**src/rtl/sync_fifo_prog.sv**
```systemverilog
// Single-clock FIFO with programmable almost-full/almost-empty levels, occupancy count,
// registered read port with valid strobe and sticky overflow/underflow flags.
module sync_fifo_prog #(
  parameter int DSIZE = 8,
  parameter int ASIZE = 4
) (
  input  logic             clk,
  input  logic             rst_n,
  input  logic             winc,
  input  logic [DSIZE-1:0] wdata,
  input  logic             rinc,
  input  logic [ASIZE:0]   afull_thresh,
  input  logic [ASIZE:0]   aempty_thresh,
  input  logic             err_clr,
  output logic [DSIZE-1:0] rdata,
  output logic             rvalid,
  output logic             wfull,
  output logic             rempty,
  output logic             almost_full,
  output logic             almost_empty,
  output logic [ASIZE:0]   count,
  output logic             overflow,
  output logic             underflow
);
  localparam int            DEPTH   = 1 << ASIZE;
  localparam logic [ASIZE:0] DEPTH_C = (ASIZE+1)'(DEPTH);

  logic [DSIZE-1:0] mem_q [DEPTH];
  logic [ASIZE:0]   wptr_q, wptr_d, rptr_q, rptr_d, count_q, count_d;
  logic [DSIZE-1:0] rdata_q, rdata_d;
  logic             rvalid_q, rvalid_d, ovf_q, ovf_d, unf_q, unf_d;
  logic             wr_acc, rd_acc, full, empty;

  // Flags come from the registered count only, so winc/rinc never reach an output.
  assign full  = (count_q == DEPTH_C);
  assign empty = (count_q == '0);

  always_comb begin
    wr_acc   = winc & ~full;
    rd_acc   = rinc & ~empty;
    wptr_d   = wptr_q + (ASIZE+1)'(wr_acc);
    rptr_d   = rptr_q + (ASIZE+1)'(rd_acc);
    count_d  = count_q;
    case ({wr_acc, rd_acc})
      2'b10:   count_d = count_q + 1'b1;
      2'b01:   count_d = count_q - 1'b1;
      default: count_d = count_q;
    endcase
    rvalid_d = rd_acc;
    rdata_d  = rd_acc ? mem_q[rptr_q[ASIZE-1:0]] : rdata_q;
    // Set wins over a coincident clear.
    ovf_d    = (ovf_q & ~err_clr) | (winc & full);
    unf_d    = (unf_q & ~err_clr) | (rinc & empty);
  end

  always_ff @(posedge clk) begin
    if (!rst_n) begin
      wptr_q   <= '0;
      rptr_q   <= '0;
      count_q  <= '0;
      rdata_q  <= '0;
      rvalid_q <= 1'b0;
      ovf_q    <= 1'b0;
      unf_q    <= 1'b0;
    end else begin
      wptr_q   <= wptr_d;
      rptr_q   <= rptr_d;
      count_q  <= count_d;
      rdata_q  <= rdata_d;
      rvalid_q <= rvalid_d;
      ovf_q    <= ovf_d;
      unf_q    <= unf_d;
    end
  end

  // Storage is not reset; only accepted writes outside reset touch it.
  always_ff @(posedge clk) begin
    if (rst_n && wr_acc) mem_q[wptr_q[ASIZE-1:0]] <= wdata;
  end

  assign rdata        = rdata_q;
  assign rvalid       = rvalid_q;
  assign wfull        = full;
  assign rempty       = empty;
  assign count        = count_q;
  assign overflow     = ovf_q;
  assign underflow    = unf_q;
  assign almost_full  = (count_q >= afull_thresh);
  assign almost_empty = (count_q <= aempty_thresh);
endmodule

```
**config.mk**
```make
export PLATFORM = asap7
export DESIGN_NAME = sync_fifo_prog
export DESIGN_NICKNAME = d
export VERILOG_FILES = /design/src/rtl/sync_fifo_prog.sv
export SDC_FILE = /design/constraint.sdc
export NUM_CORES = 1
export LEC_CHECK = 0
export BUFFER_PORTS_ARGS = -buffer_cell BUFx2_ASAP7_75t_R
export CORE_MARGIN = 1
export CORE_UTILIZATION = 30
export CORNER = WC
export DETAILED_ROUTE_END_ITERATION = 7
export PLACE_DENSITY = 0.57
export SLEW_MARGIN = 0
export SYNTH_ARGS = -nofsm -noshare
export SYNTH_HDL_FRONTEND = slang
export SYNTH_SLANG_ARGS = --single-unit
export TNS_END_PERCENT = 10
```
**constraint.sdc**
```tcl
# times in ps, capacitances in fF
create_clock -name clk -period 530 [get_ports clk]
set_input_delay 79.5 -clock clk [delete_from_list [all_inputs] [get_ports clk]]
set_output_delay 79.5 -clock clk [all_outputs]
set_load 0.5 [all_outputs]
```
# ---- After elaboration in Yosys (flattened, before gate mapping)
# Memory sizes are Yosys's and may differ from the RTL's. A register that Yosys moved wholly into a read port is not among the register bits.
# Cells that the tools add are included.
dict set report totals {
  rom_bits 0
  input_bits 23
  out_inout_bits 20
  n_memories 1
  latch_bits 0
  ram_bits 128
  reg_bits 18
}
# name words word_bits rd rd_ports_with_merged_regs write_ports line
set memory_table {}
lappend memory_table {mem_q 16 8 1 1 1 28} ;# logic [DSIZE-1:0] mem_q [DEPTH];
dict set report classes {
  shift 0
  div_mod_pow 0
  n_eq_ne 3
  n_reduce_logical 4
  n_mul 0
  bitwise 11
  n_addsub 4
  n_lt_le_gt_ge 2
  muxes 3
}
# op n
set ops {}
lappend ops {{5-bit by 1-bit adder with 5-bit output} 2}
lappend ops {{5-bit case mux with 2 select lines} 1}
lappend ops {{1-bit AND} 6}
lappend ops {{5-bit by 1-bit adder with 5-bit output, second input constant} 1}
lappend ops {{5-bit == test, second input constant} 1}
lappend ops {{5-bit >= comparator} 1}
lappend ops {{5-bit less-or-equal comparator} 1}
lappend ops {{5-bit logical NOT} 1}
lappend ops {{5-bit by 1-bit subtractor with 5-bit output, second input constant} 1}
lappend ops {{1-bit inverter} 3}
lappend ops {{2-bit by 1-bit == test with 1-bit output, second input constant} 1}
lappend ops {{2-bit == test, second input constant} 1}
lappend ops {{1-bit 2-to-1 mux} 2}
lappend ops {{1-bit OR} 2}
lappend ops {{2-bit nonzero test} 1}
lappend ops {{1-bit logical AND} 1}
lappend ops {{1-bit logical NOT} 1}

# ---- Depth between registers and ports, before layout
# Gate-level depths: netlist of run 1.
dict set report depth {
  word_depth 6
  depth_mapped 12
  depth_no_buf 10
}

# ---- Worst setup path after synthesis of run 1
# No wires, ideal clock.
dict set report synth_path {
  path_kind {flip-flop to flip-flop}
  from {register count_q[1] (netlist: count[1])}
  to {register count_q[3] (netlist: count[3])}
  path_buffers 2
  slack_ps -16.0
  setup_ps 28.7
  stages_incl_launch_ff 13
  t_arrival_ps 517.3
  path_cell_list {DFFHQNx1 -> BUFx6f -> AND5x2 -> NOR2x1 -> BUFx2 -> AND2x2 -> FAx1 -> INVx1 -> FAx1 -> INVx1 -> OR3x1 -> NAND2x1 -> AO21x1}
}
dict set report synth_between {
  elab_chain_len 5
}
# element line
set synth_lines {}
lappend synth_lines {{start, declared} 29} ;# logic [ASIZE:0] wptr_q, wptr_d, rptr_q, rptr_d, count_q, count_d;
lappend synth_lines {{start signal, assigned} 68} ;# count_q <= count_d;
lappend synth_lines {{5-bit logical NOT (*)} 36} ;# assign empty = (count_q == '0);
lappend synth_lines {{named net rempty} 18} ;# output logic rempty,
lappend synth_lines {{1-bit inverter (*)} 40} ;# rd_acc = rinc & ~empty;
lappend synth_lines {{1-bit AND (*)} 40}
lappend synth_lines {{2-bit by 1-bit == test with 1-bit output or 2-bit == test (tied branches)} 44} ;# case ({wr_acc, rd_acc})
lappend synth_lines {{5-bit case mux with 2 select lines or 2-bit nonzero test (tied branches)} -}
# Mark *: on every way through the listed nets, which the timed path passes. The rest lies on a longest branch.
# A chain may end at the register's enable or synchronous reset.

# ---- Final worst setup path of run 1
dict set report layout_path {
  from {register count_q[1] (netlist: count[1])}
  to {output port almost_full}
}
dict set report layout_between {
  elab_chain_len 1
}
# element line
set layout_lines {}
lappend layout_lines {{5-bit >= comparator} 88} ;# assign almost_full = (count_q >= afull_thresh);
lappend layout_lines {{end, declared} 19} ;# output logic almost_full,
# Every way passes these cells.

==> flow_metrics.env, run 1 <==
export IMPL_insertion_delay_ps=125
export IMPL_p_int_mw=0.681
export IMPL_wl_m3_um=943
export IMPL_synth_cells=838
export IMPL_synth_main_ff_cell="DFFHQNx1"
export IMPL_cp_slowest_cell="DFFHQNx1"
export IMPL_cap_violations=0
export IMPL_max_freq_ghz=1.88
export IMPL_grt_max_degree=40
export IMPL_htree_levels=4
export IMPL_worstHoldStart="err_clr"
export IMPL_r2r_end="count[3]"
export IMPL_antenna_cells=0
export IMPL_core_area_um2=351
export IMPL_p_sw_mw=0.292
export IMPL_fill_cells=1624
export IMPL_syn_num_nets=863
export IMPL_swShare=0.300
export IMPL_fin_ws_ps=-3.12
export IMPL_wl_m4_um=87
export IMPL_crit_path_frequent_cell="MAJx2"
export IMPL_initial_core_util=0.305
export IMPL_dr_first_iter_drc_count=187
export IMPL_slew_limit_headroom=0.439
export IMPL_ir_worst_vdd_mv=2.54
export IMPL_postLayoutCoreUtil=0.325
export IMPL_worstPathCellList="BUFx3 > AO22x2 > OAI21x1 > MAJx2 > MAJx2 > MAJx2 > BUFx2"
export IMPL_final_cells=997
export IMPL_r2r_start="count[0]"
export IMPL_pwr_share_seq=0.407
export IMPL_seq_area_frac_synth=0.413
export IMPL_netlist_area_um2=107
export IMPL_async_flop_share=0
export IMPL_p_total_mw=0.975
export IMPL_vias=6821
export IMPL_grt_pass1_wl_um=3100
export IMPL_worst_slew_pin_slew_ps=179
export IMPL_grt_pass1_vias=6112
export IMPL_critical_path_class="register to primary output"
export IMPL_rows=69
export IMPL_avgSynthCellArea_um2=0.128
export IMPL_hold_depth=4
export IMPL_cts_buffer_depth=2
export IMPL_path_delay_family="adder cells"
export IMPL_cts_tree="built"
export IMPL_violations="negative setup slack"
export IMPL_finalClockSkew_ps=8.36
export IMPL_place_congestion=0.550
export IMPL_cp_start_kind="register"
export IMPL_end_kind="primary output"
export IMPL_grt_ovfl_total=0
export IMPL_die_h_um=20.9
export IMPL_io_pins=43
export IMPL_drc=0
export IMPL_cp_max_fo=4
export IMPL_critPathArrivalTime_ps=454
export IMPL_wire_per_inst_um=1.95
export IMPL_post_route_period_util=1.01
export IMPL_maxSlewViolCount=0
export IMPL_dpl_cell_count=962
export IMPL_period_minus_slack_ps=533
export IMPL_setup_viol=2
export IMPL_cellLeakagePower_nw=1400
export IMPL_grtUsageTotal=0.0552
export IMPL_numCtsBuffers=17
export IMPL_dieArea_um2=437
export IMPL_mostFrequentLayoutCells="DFFHQNx1 (151), NAND2x1 (136), INVx1 (95)"
export IMPL_path_buf_inv=2
export IMPL_portBuffers=42
export IMPL_hold_path_end="overflow"
export IMPL_powerDensity_mw_per_mm2=8540
export IMPL_routedLengthm2_um=855
export IMPL_ant_nets=0
export IMPL_cp_slowest_stage_delay_ps=84
export IMPL_status="finished, violations left"
export IMPL_clockPowerShare=0.266
export IMPL_hold_path_class="primary input to register"
export IMPL_area_delta_synth_final_pct=6.52
export IMPL_die_x_um=20.9
export IMPL_synthDominantCellAreaShare=0.413
export IMPL_nets=871
export IMPL_drive_gt1_frac=0.349
export IMPL_synth_cell_types=32
export IMPL_postRouteWirelength_um=1940
export IMPL_synth_seq_cells=152
export IMPL_yosys_warnings=1
export IMPL_synth_area_leaders="DFFHQNx1 (41%), NAND2x1 (11%), OA211x2 (8.1%)"
export IMPL_root_buffer="BUFx4"
export IMPL_drtPass1Iterations=4
export IMPL_cts_sinks=152
export IMPL_reg2reg_slack_ps=6
export IMPL_final_hold_viol_count=0
export IMPL_final_common_cell="DFFHQNx1"
export IMPL_totalNegativeSetupSlack_ps=-5.64
export IMPL_p_comb_frac=0.327
export IMPL_cts_clk_slew_worst_paths_ps=24
export IMPL_reg2regPathDepth=11
export IMPL_vias_per_cell=6.84
export IMPL_grt_setup_unrepaired="yes"
export IMPL_required_ps=451
export IMPL_yosysTopAreaCell="DFFHQNx1"
export IMPL_dp_hpwl_um=1320
power groups by stage:
stage / clock network (mW) / registers, mW / logic (mW)
final: 0.259 / 0.397 / 0.318
after global placement: 0 / 0.408 / 0.315
after CTS: 0.264 / 0.397 / 0.321
after global routing: 0.271 / 0.400 / 0.336
after floorplan: 0 / 0.400 / 0.306
after detailed placement: 0 / 0.407 / 0.315
per-layer routing:
metal,vias to the layer above,share of wire,GRT usage
M2,3740,0.44,0.133
M6,0,0,0
M1,2785,-,-
M3,244,0.49,0.107
M7,-,0,0
M5,0,0.029,0.0182
M4,52,0.045,0.0100
tightest hold or removal path: stages:
cell and delay, ps:
BUFx2 19, INVx1 10, AO32x1 27, AND2x2 28
stage by stage:
step           hold slack, ps  worst slack (ps)  cell area, um^2
2_1_floorplan            91.7              1.85              107
3_3_place_gp             97.3              32.4              108
3_5_place_dp             96.8              25.8              108
4_1_cts                  13.9             -5.78              114
5_1_grt                  13.4             -17.5              114
6_report                 17.9             -3.12              114
final cells by class:
class,count,area (um^2),area share
clock buffers,21,4.56,0.0400
clock inverters,11,0.991,0.00868
inverters,96,4.26,0.0373
multi-input cells,505,50.2,0.440
flip-flops and latches,152,44.4,0.388
well taps,138,4.02,0.0352
repair buffers,74,5.80,0.0508
worst max-delay path by stage:
stage / endpoint / startpoint / cells past startpoint / slack, ps
after floorplan: count[3] / count[1] / 12 / 2
after global placement: count[3] / count[2] / 10 / 32
after detailed placement: count[3] / count[2] / 10 / 26
after CTS: almost_empty / count[0] / 6 / -6
after global routing: almost_empty / count[0] / 6 / -18
final: almost_full / count[1] / 7 / -3
sequential cells by signal (all words and copies together), names as in the netlist:
register	flops
rptr_q	4
mem_q	128
rvalid	1
count	5
overflow	1
wptr_q	4
underflow	1
rdata	8
Yosys cell counts, types with 3 or more instances:
library cell / count
DFFHQNx1: 152
NAND2x1: 136
INVx1: 95
OA211x2: 74
AO21x1: 73
NOR2x1: 66
OA21x2: 64
BUFx3: 38
BUFx2: 29
OA33x2: 16
AND2x2: 11
BUFx6f: 11
OR3x1: 9
AND3x1: 8
AND4x1: 7
MAJx2: 7
XNOR2x2: 6
BUFx12f: 5
OR4x2: 5
OAI21x1: 4
OR2x2: 4
OR4x1: 3
kinds of logic (layout without fill, tap and decap cells):
kind of cell               after synthesis  in the layout  synth area share
and+or+nand+nor                        253            253             0.212
AOI/OAI and AO/OA                      237            237             0.234
buffers and inverters                  181            202             0.120
DFF                                    152            152             0.413
adders and majority gates                9              9            0.0124
xor gates and xnor gates                 6              6           0.00898
timing repair:
item	CTS	global route
setup endpoints to repair	2	3
setup buffers	2	0
pin swaps	1	1
hold buffers	1	0
gates resized for setup	3	0
hold endpoints to repair	1	0
Power figures use the tool's default switching activity.
==> inputs of run 2 (changes only) <==
--- a/config.mk
+++ b/config.mk
@@ -10,7 +10,7 @@
 export CORE_UTILIZATION = 30
 export CORNER = WC
 export DETAILED_ROUTE_END_ITERATION = 7
-export PLACE_DENSITY = 0.57
+export PLACE_DENSITY = 0.58
 export SLEW_MARGIN = 0
 export SYNTH_ARGS = -nofsm -noshare
 export SYNTH_HDL_FRONTEND = slang
==> run 2 against run 1 <==
The run still ends with negative setup slack unresolved. Final cell count rose by 0.50%. Utilization rose by 0.45 points. Worst hold slack got worse by 0.27 ps. Clock power rose by 11%. Design area rose by 1.4%. First-iteration DRC count fell by 20%. Fmax rose by 0.14%. Sequential share of layout area fell by 0.53 points. Non-clock buffer count rose by 5. Clock skew rose by 0.39 ps. Largest power group unchanged. Combinational power rose by 3%.
==> flow_metrics.env, run 2 (same netlist as run 1, synthesis figures left out) <==
export IMPL_dp_hpwl_um=1360
export IMPL_ir_worst_vdd_mv=2.27
export IMPL_worstPathCellList="OR2x2 > MAJx2 > MAJx2 > MAJx2 > MAJx2 > BUFx3"
export IMPL_setup_viol=2
export IMPL_io_pins=43
export IMPL_reg2regPathDepth=11
export IMPL_end_kind="primary output"
export IMPL_place_congestion=0.546
export IMPL_worstHoldStart="err_clr"
export IMPL_initial_core_util=0.305
export IMPL_holdWs_ps=17.6
export IMPL_dr_first_iter_drc_count=150
export IMPL_cp_start_kind="register"
export IMPL_cts_sinks=152
export IMPL_finalClockSkew_ps=8.75
export IMPL_postRouteWirelength_um=2040
export IMPL_post_route_period_util=1.00
export IMPL_worst_slew_pin_slew_ps=145
export IMPL_cts_buffer_depth=2
export IMPL_numCtsBuffers=17
export IMPL_status="finished, violations left"
export IMPL_grt_setup_unrepaired="yes"
export IMPL_period_minus_slack_ps=532
export IMPL_cp_max_fo=3
export IMPL_fin_ws_ps=-2.36
export IMPL_dieArea_um2=437
export IMPL_vias_per_cell=6.89
export IMPL_p_total_mw=1.01
export IMPL_area_delta_synth_final_pct=7.98
export IMPL_grt_pass1_vias=6192
export IMPL_critPathArrivalTime_ps=453
export IMPL_fill_cells=1602
export IMPL_r2r_end="count[3]"
export IMPL_die_x_um=20.9
export IMPL_drtPass1Iterations=4
export IMPL_antenna_cells=0
export IMPL_grt_ovfl_total=0
export IMPL_rows=69
export IMPL_cts_clk_slew_worst_paths_ps=23
export IMPL_core_area_um2=351
export IMPL_violations="negative setup slack"
export IMPL_maxSlewViolCount=0
export IMPL_r2r_start="count[0]"
export IMPL_reg2reg_slack_ps=13
export IMPL_powerDensity_mw_per_mm2=8760
export IMPL_largest_reg_flops=128
export IMPL_insertion_delay_ps=127
export IMPL_critical_path_class="register to primary output"
export IMPL_required_ps=451
export IMPL_hold_path_class="primary input to register"
export IMPL_hold_path_end="overflow"
export IMPL_cts_tree="built"
export IMPL_die_h_um=20.9
export IMPL_vias=6901
export IMPL_grtUsageTotal=0.0579
export IMPL_final_hold_viol_count=0
export IMPL_hold_depth=4
export IMPL_wire_per_inst_um=2.03
export IMPL_cp_slowest_cell="DFFHQNx1"
export IMPL_grt_pass1_wl_um=3180
export IMPL_max_freq_ghz=1.88
export IMPL_slew_limit_headroom=0.546
export IMPL_cp_slowest_stage_delay_ps=89
export IMPL_ant_nets=0
export IMPL_drc=0
export IMPL_crit_path_frequent_cell="MAJx2"
export IMPL_final_common_cell="DFFHQNx1"
export IMPL_portBuffers=42
export IMPL_root_buffer="BUFx4"
export IMPL_nets=876
export IMPL_cap_violations=0
export IMPL_mostFrequentLayoutCells="DFFHQNx1 (151), NAND2x1 (136), INVx1 (95)"
export IMPL_cellLeakagePower_nw=1420
export IMPL_drive_gt1_frac=0.353
export IMPL_htree_levels=4
export IMPL_grt_max_degree=27
## run 2: changes by cell type in the layout (fill, tap and decap cells not counted), moves of 2 or more
cell and change:
INVx3 -3, BUFx2 +3, INVx5 -4, BUFx10 +2
## run 2: stage by stage
| step | utilization | area (um^2) | cells | TNS (ps) | setup slack (ps) |
|---|---|---|---|---|---|
| global route | 0.330 | 116 | 1002 | -43.2 | -20.6 |
| CTS | 0.330 | 116 | 1002 | -14.9 | -7.47 |
| finish | 0.330 | 116 | 1002 | -3.95 | -2.36 |
| global placement | 0.310 | 109 | 965 | 0 | 38.4 |
| floorplan | - | 107 | 838 | 0 | 1.85 |
| detailed placement | 0.310 | 109 | 965 | 0 | 31.6 |
## run 2: worst max-delay path by stage
stage	cells past startpoint	slack, ps	startpoint	to
finish	6	-2	count[0]	almost_empty
floorplan	12	2	count[1]	count[3]
CTS	6	-7	count[0]	almost_empty
global placement	10	38	count[1]	count[3]
global route	7	-21	count[1]	almost_full
detailed placement	10	32	count[0]	count[3]
## run 2: area by class of cell
| type | count | area (um^2) | share of cell area |
|---|---|---|---|
| tap | 138 | 4.02 | 0.0348 |
| clock inverter | 7 | 1.15 | 0.00995 |
| clock buffer | 25 | 5.48 | 0.0474 |
| multi-input combinational | 505 | 50.2 | 0.434 |
| inverter | 96 | 4.26 | 0.0368 |
| timing repair buffer | 79 | 6.30 | 0.0544 |
| sequential | 152 | 44.4 | 0.383 |
## run 2: critical path, delay by kind of cell, from the launching register on
family                     cells  cell delay (ps)
adders and majority gates      4              169
DFF                            1               89
and+or+nand+nor                1               43
buffers and inverters          1               26
## run 2: what timing repair did
| item | 4_1_cts | 5_1_grt |
|---|---|---|
| hold buffers | 1 | 0 |
| setup endpoints to repair | 2 | 3 |
| endpoints found under the hold margin | 1 | 0 |
| setup buffers | 4 | 0 |
| pin swaps | 4 | 2 |
| gates resized for setup | 3 | 1 |
## run 2: per-layer routing
layer | global-route usage | wire length (um) | vias to the layer above
M7 | 0 | 0 | -
M6 | 0 | 0 | 0
M1 | - | - | 2795
M3 | 0.111 | 951 | 286
M2 | 0.136 | 895 | 3757
M4 | 0.0157 | 112 | 63
M5 | 0.0204 | 77 | 0
## run 2: power breakdown
group	switching [mW]	leakage [nW]	internal (mW)
sequential	0.0402	489	0.359
combinational	0.148	805	0.177
clock	0.110	127	0.178
==> inputs of run 3 (changes only) <==
--- a/config.mk
+++ b/config.mk
@@ -5,12 +5,15 @@
 export SDC_FILE = /design/constraint.sdc
 export NUM_CORES = 1
 export LEC_CHECK = 0
+export ABC_AREA = 1
 export BUFFER_PORTS_ARGS = -buffer_cell BUFx2_ASAP7_75t_R
 export CORE_MARGIN = 1
 export CORE_UTILIZATION = 30
 export CORNER = WC
 export DETAILED_ROUTE_END_ITERATION = 7
+export MAX_ROUTING_LAYER = M5
 export PLACE_DENSITY = 0.58
+export SKIP_CTS_REPAIR_TIMING = 1
 export SLEW_MARGIN = 0
 export SYNTH_ARGS = -nofsm -noshare
 export SYNTH_HDL_FRONTEND = slang
==> run 3 against run 2 <==
The flow now finishes without violations. Total power decreased by 3.1%. Die area increased by 11%. Design area increased by 13%. Critical path type is now register to register. Largest power group is now combinational cells.
==> flow_metrics.env, run 3 <==
export IMPL_status="finished clean"
export IMPL_required_ps=627
export IMPL_insertion_delay_ps=124
export IMPL_synth_area_leaders="DFFHQNx1 (37%), OAI21x1 (26%), AO21x1 (8.4%)"
export IMPL_wl_m3_um=1250
export IMPL_cts_buffer_depth=2
export IMPL_cellLeakagePower_nw=1680
export IMPL_largest_reg_flops=128
export IMPL_synth_commonest_cells="OAI21x1 (269), INVx1 (165), DFFHQNx1 (152)"
export IMPL_seq_area_frac_synth=0.369
export IMPL_cp_slowest_cell="DFFHQNx1"
export IMPL_grt_pass1_vias=7463
export IMPL_synth_cells=972
export IMPL_fill_cells=1822
export IMPL_postLayoutCoreUtil=0.332
export IMPL_avgSynthCellArea_um2=0.124
export IMPL_grt_max_degree=90
export IMPL_dieArea_um2=485
export IMPL_yosys_warnings=1
export IMPL_die_h_um=22.0
export IMPL_worst_slew_pin_slew_ps=271
export IMPL_cap_violations=0
export IMPL_end_kind="register"
export IMPL_core_area_um2=394
export IMPL_fin_ws_ps=19.6
export IMPL_p_total_mw=0.982
export IMPL_slew_limit_headroom=0.152
export IMPL_critical_path_class="register to register"
export IMPL_synth_most_common_cell="OAI21x1"
export IMPL_netlist_area_um2=120
export IMPL_nets=1038
export IMPL_ir_worst_vdd_mv=2.30
export IMPL_vias=8159
export IMPL_postRouteWirelength_um=2560
export IMPL_cts_clk_slew_worst_paths_ps=25
export IMPL_finalClockSkew_ps=8.46
export IMPL_synthDominantCellAreaShare=0.369
export IMPL_cts_sinks=152
export IMPL_ant_nets=0
export IMPL_cp_max_fo=4
export IMPL_synth_main_ff_cell="DFFHQNx1"
export IMPL_portBuffers=42
export IMPL_rows=73
export IMPL_post_route_period_util=0.963
export IMPL_dp_slack_ps=3.52
export IMPL_grtUsageTotal=0.0847
export IMPL_dr_first_iter_drc_count=88
export IMPL_final_hold_viol_count=0
export IMPL_grt_ovfl_total=0
export IMPL_grt_setup_unrepaired="no"
export IMPL_stdcell_area_um2=131
export IMPL_max_freq_ghz=1.96
export IMPL_place_congestion=0.595
export IMPL_period_minus_slack_ps=510
export IMPL_drc=0
export IMPL_setup_viol=0
export IMPL_cts_tree="built"
export IMPL_final_common_cell="OAI21x1"
export IMPL_totalNegativeSetupSlack_ps=0
export IMPL_synth_seq_cells=152
export IMPL_powerDensity_mw_per_mm2=7510
export IMPL_dpl_cell_area_um2=125
export IMPL_yosysTopAreaCell="DFFHQNx1"
export IMPL_grt_pass1_wl_um=3980
export IMPL_cp_slowest_stage_delay_ps=96
export IMPL_async_flop_share=0
export IMPL_antenna_cells=0
export IMPL_drive_gt1_frac=0.200
export IMPL_cp_start_kind="register"
export IMPL_numCtsBuffers=17
export IMPL_mostFrequentLayoutCells="OAI21x1 (269), INVx1 (164), DFFHQNx1 (150)"
export IMPL_drtPass1Iterations=3
export IMPL_io_pins=43
export IMPL_hold_path_class="primary input to register"
export IMPL_critPathArrivalTime_ps=608
export IMPL_synth_cell_types=27
export IMPL_dpl_cell_count=1133
export IMPL_holdWs_ps=11.4
export IMPL_dp_hpwl_um=1760
export IMPL_htree_levels=4
export IMPL_die_x_um=22.0
export IMPL_vias_per_cell=6.97
export IMPL_root_buffer="BUFx4"
export IMPL_worstPathCellList="AND2x2 > NAND2x2 > OAI21x1 > NOR2x2 > FAx1 > INVx1 > FAx1 > XOR2x2 > AND3x1 > AOI21x1 > AOI21x1"
export IMPL_routedLengthm2_um=1120
export IMPL_final_cells=1170
export IMPL_wire_per_inst_um=2.19
export IMPL_area_delta_synth_final_pct=8.74
export IMPL_wl_m4_um=132
export IMPL_initial_core_util=0.305
export IMPL_syn_num_nets=997
export IMPL_maxSlewViolCount=0
run 3: cell type report:
cell class,instances,area [um^2],share of cell area
clock inverter,5,0.365,0.00279
multi-input combinational,574,61.5,0.470
timing repair buffer,101,8.19,0.0627
tap,146,4.26,0.0326
clock buffer,25,4.75,0.0363
sequential,152,44.4,0.339
inverter,167,7.35,0.0562
run 3: worst paths after layout:
| check | end | slack [ps] | from | cells past startpoint |
|---|---|---|---|---|
| hold reg to reg | mem_q[11][3] | 91 | mem_q[11][3] | 3 |
| hold / removal | count[4] | 11 | rst_n | 3 |
| setup / recovery | count[3] | 20 | count[0] | 11 |
| setup reg to reg | count[3] | 20 | count[0] | 11 |
run 3: cells by family (layout without fill, tap and decap cells):
family                   Yosys count  count (layout)  synth area share
adder cells (fa/ha/maj)            2               2           0.00339
XOR/XNOR                           3               3           0.00400
buffers and inverters            246             298             0.121
AO/OA/AOI/OAI                    466             466             0.423
flip-flops                       152             152             0.369
AND/OR/NAND/NOR                  103             103            0.0806
run 3: where the power goes:
group          switching (mW)  total, mW  leakage (nW)  internal, mW
Clock                   0.102      0.248           102         0.146
Combinational           0.206      0.373          1180         0.166
Sequential             0.0204      0.361           401         0.340
Total                   0.328      0.982          1680         0.652
run 3: metal layers:
layer,global-route usage,share of wire
M7,-,0
M6,-,0
M5,0.0115,0.021
M4,0.0133,0.052
M3,0.130,0.49
M2,0.161,0.44
run 3: critical path: cells and delay by family, from the launching register on:
kind            cells  cell delay (ps)
xor+xnor            1               61
fa+ha+maj           2               71
compound gates      3               66
flops               1               96
buf+inv             1               38
simple gates        4              150
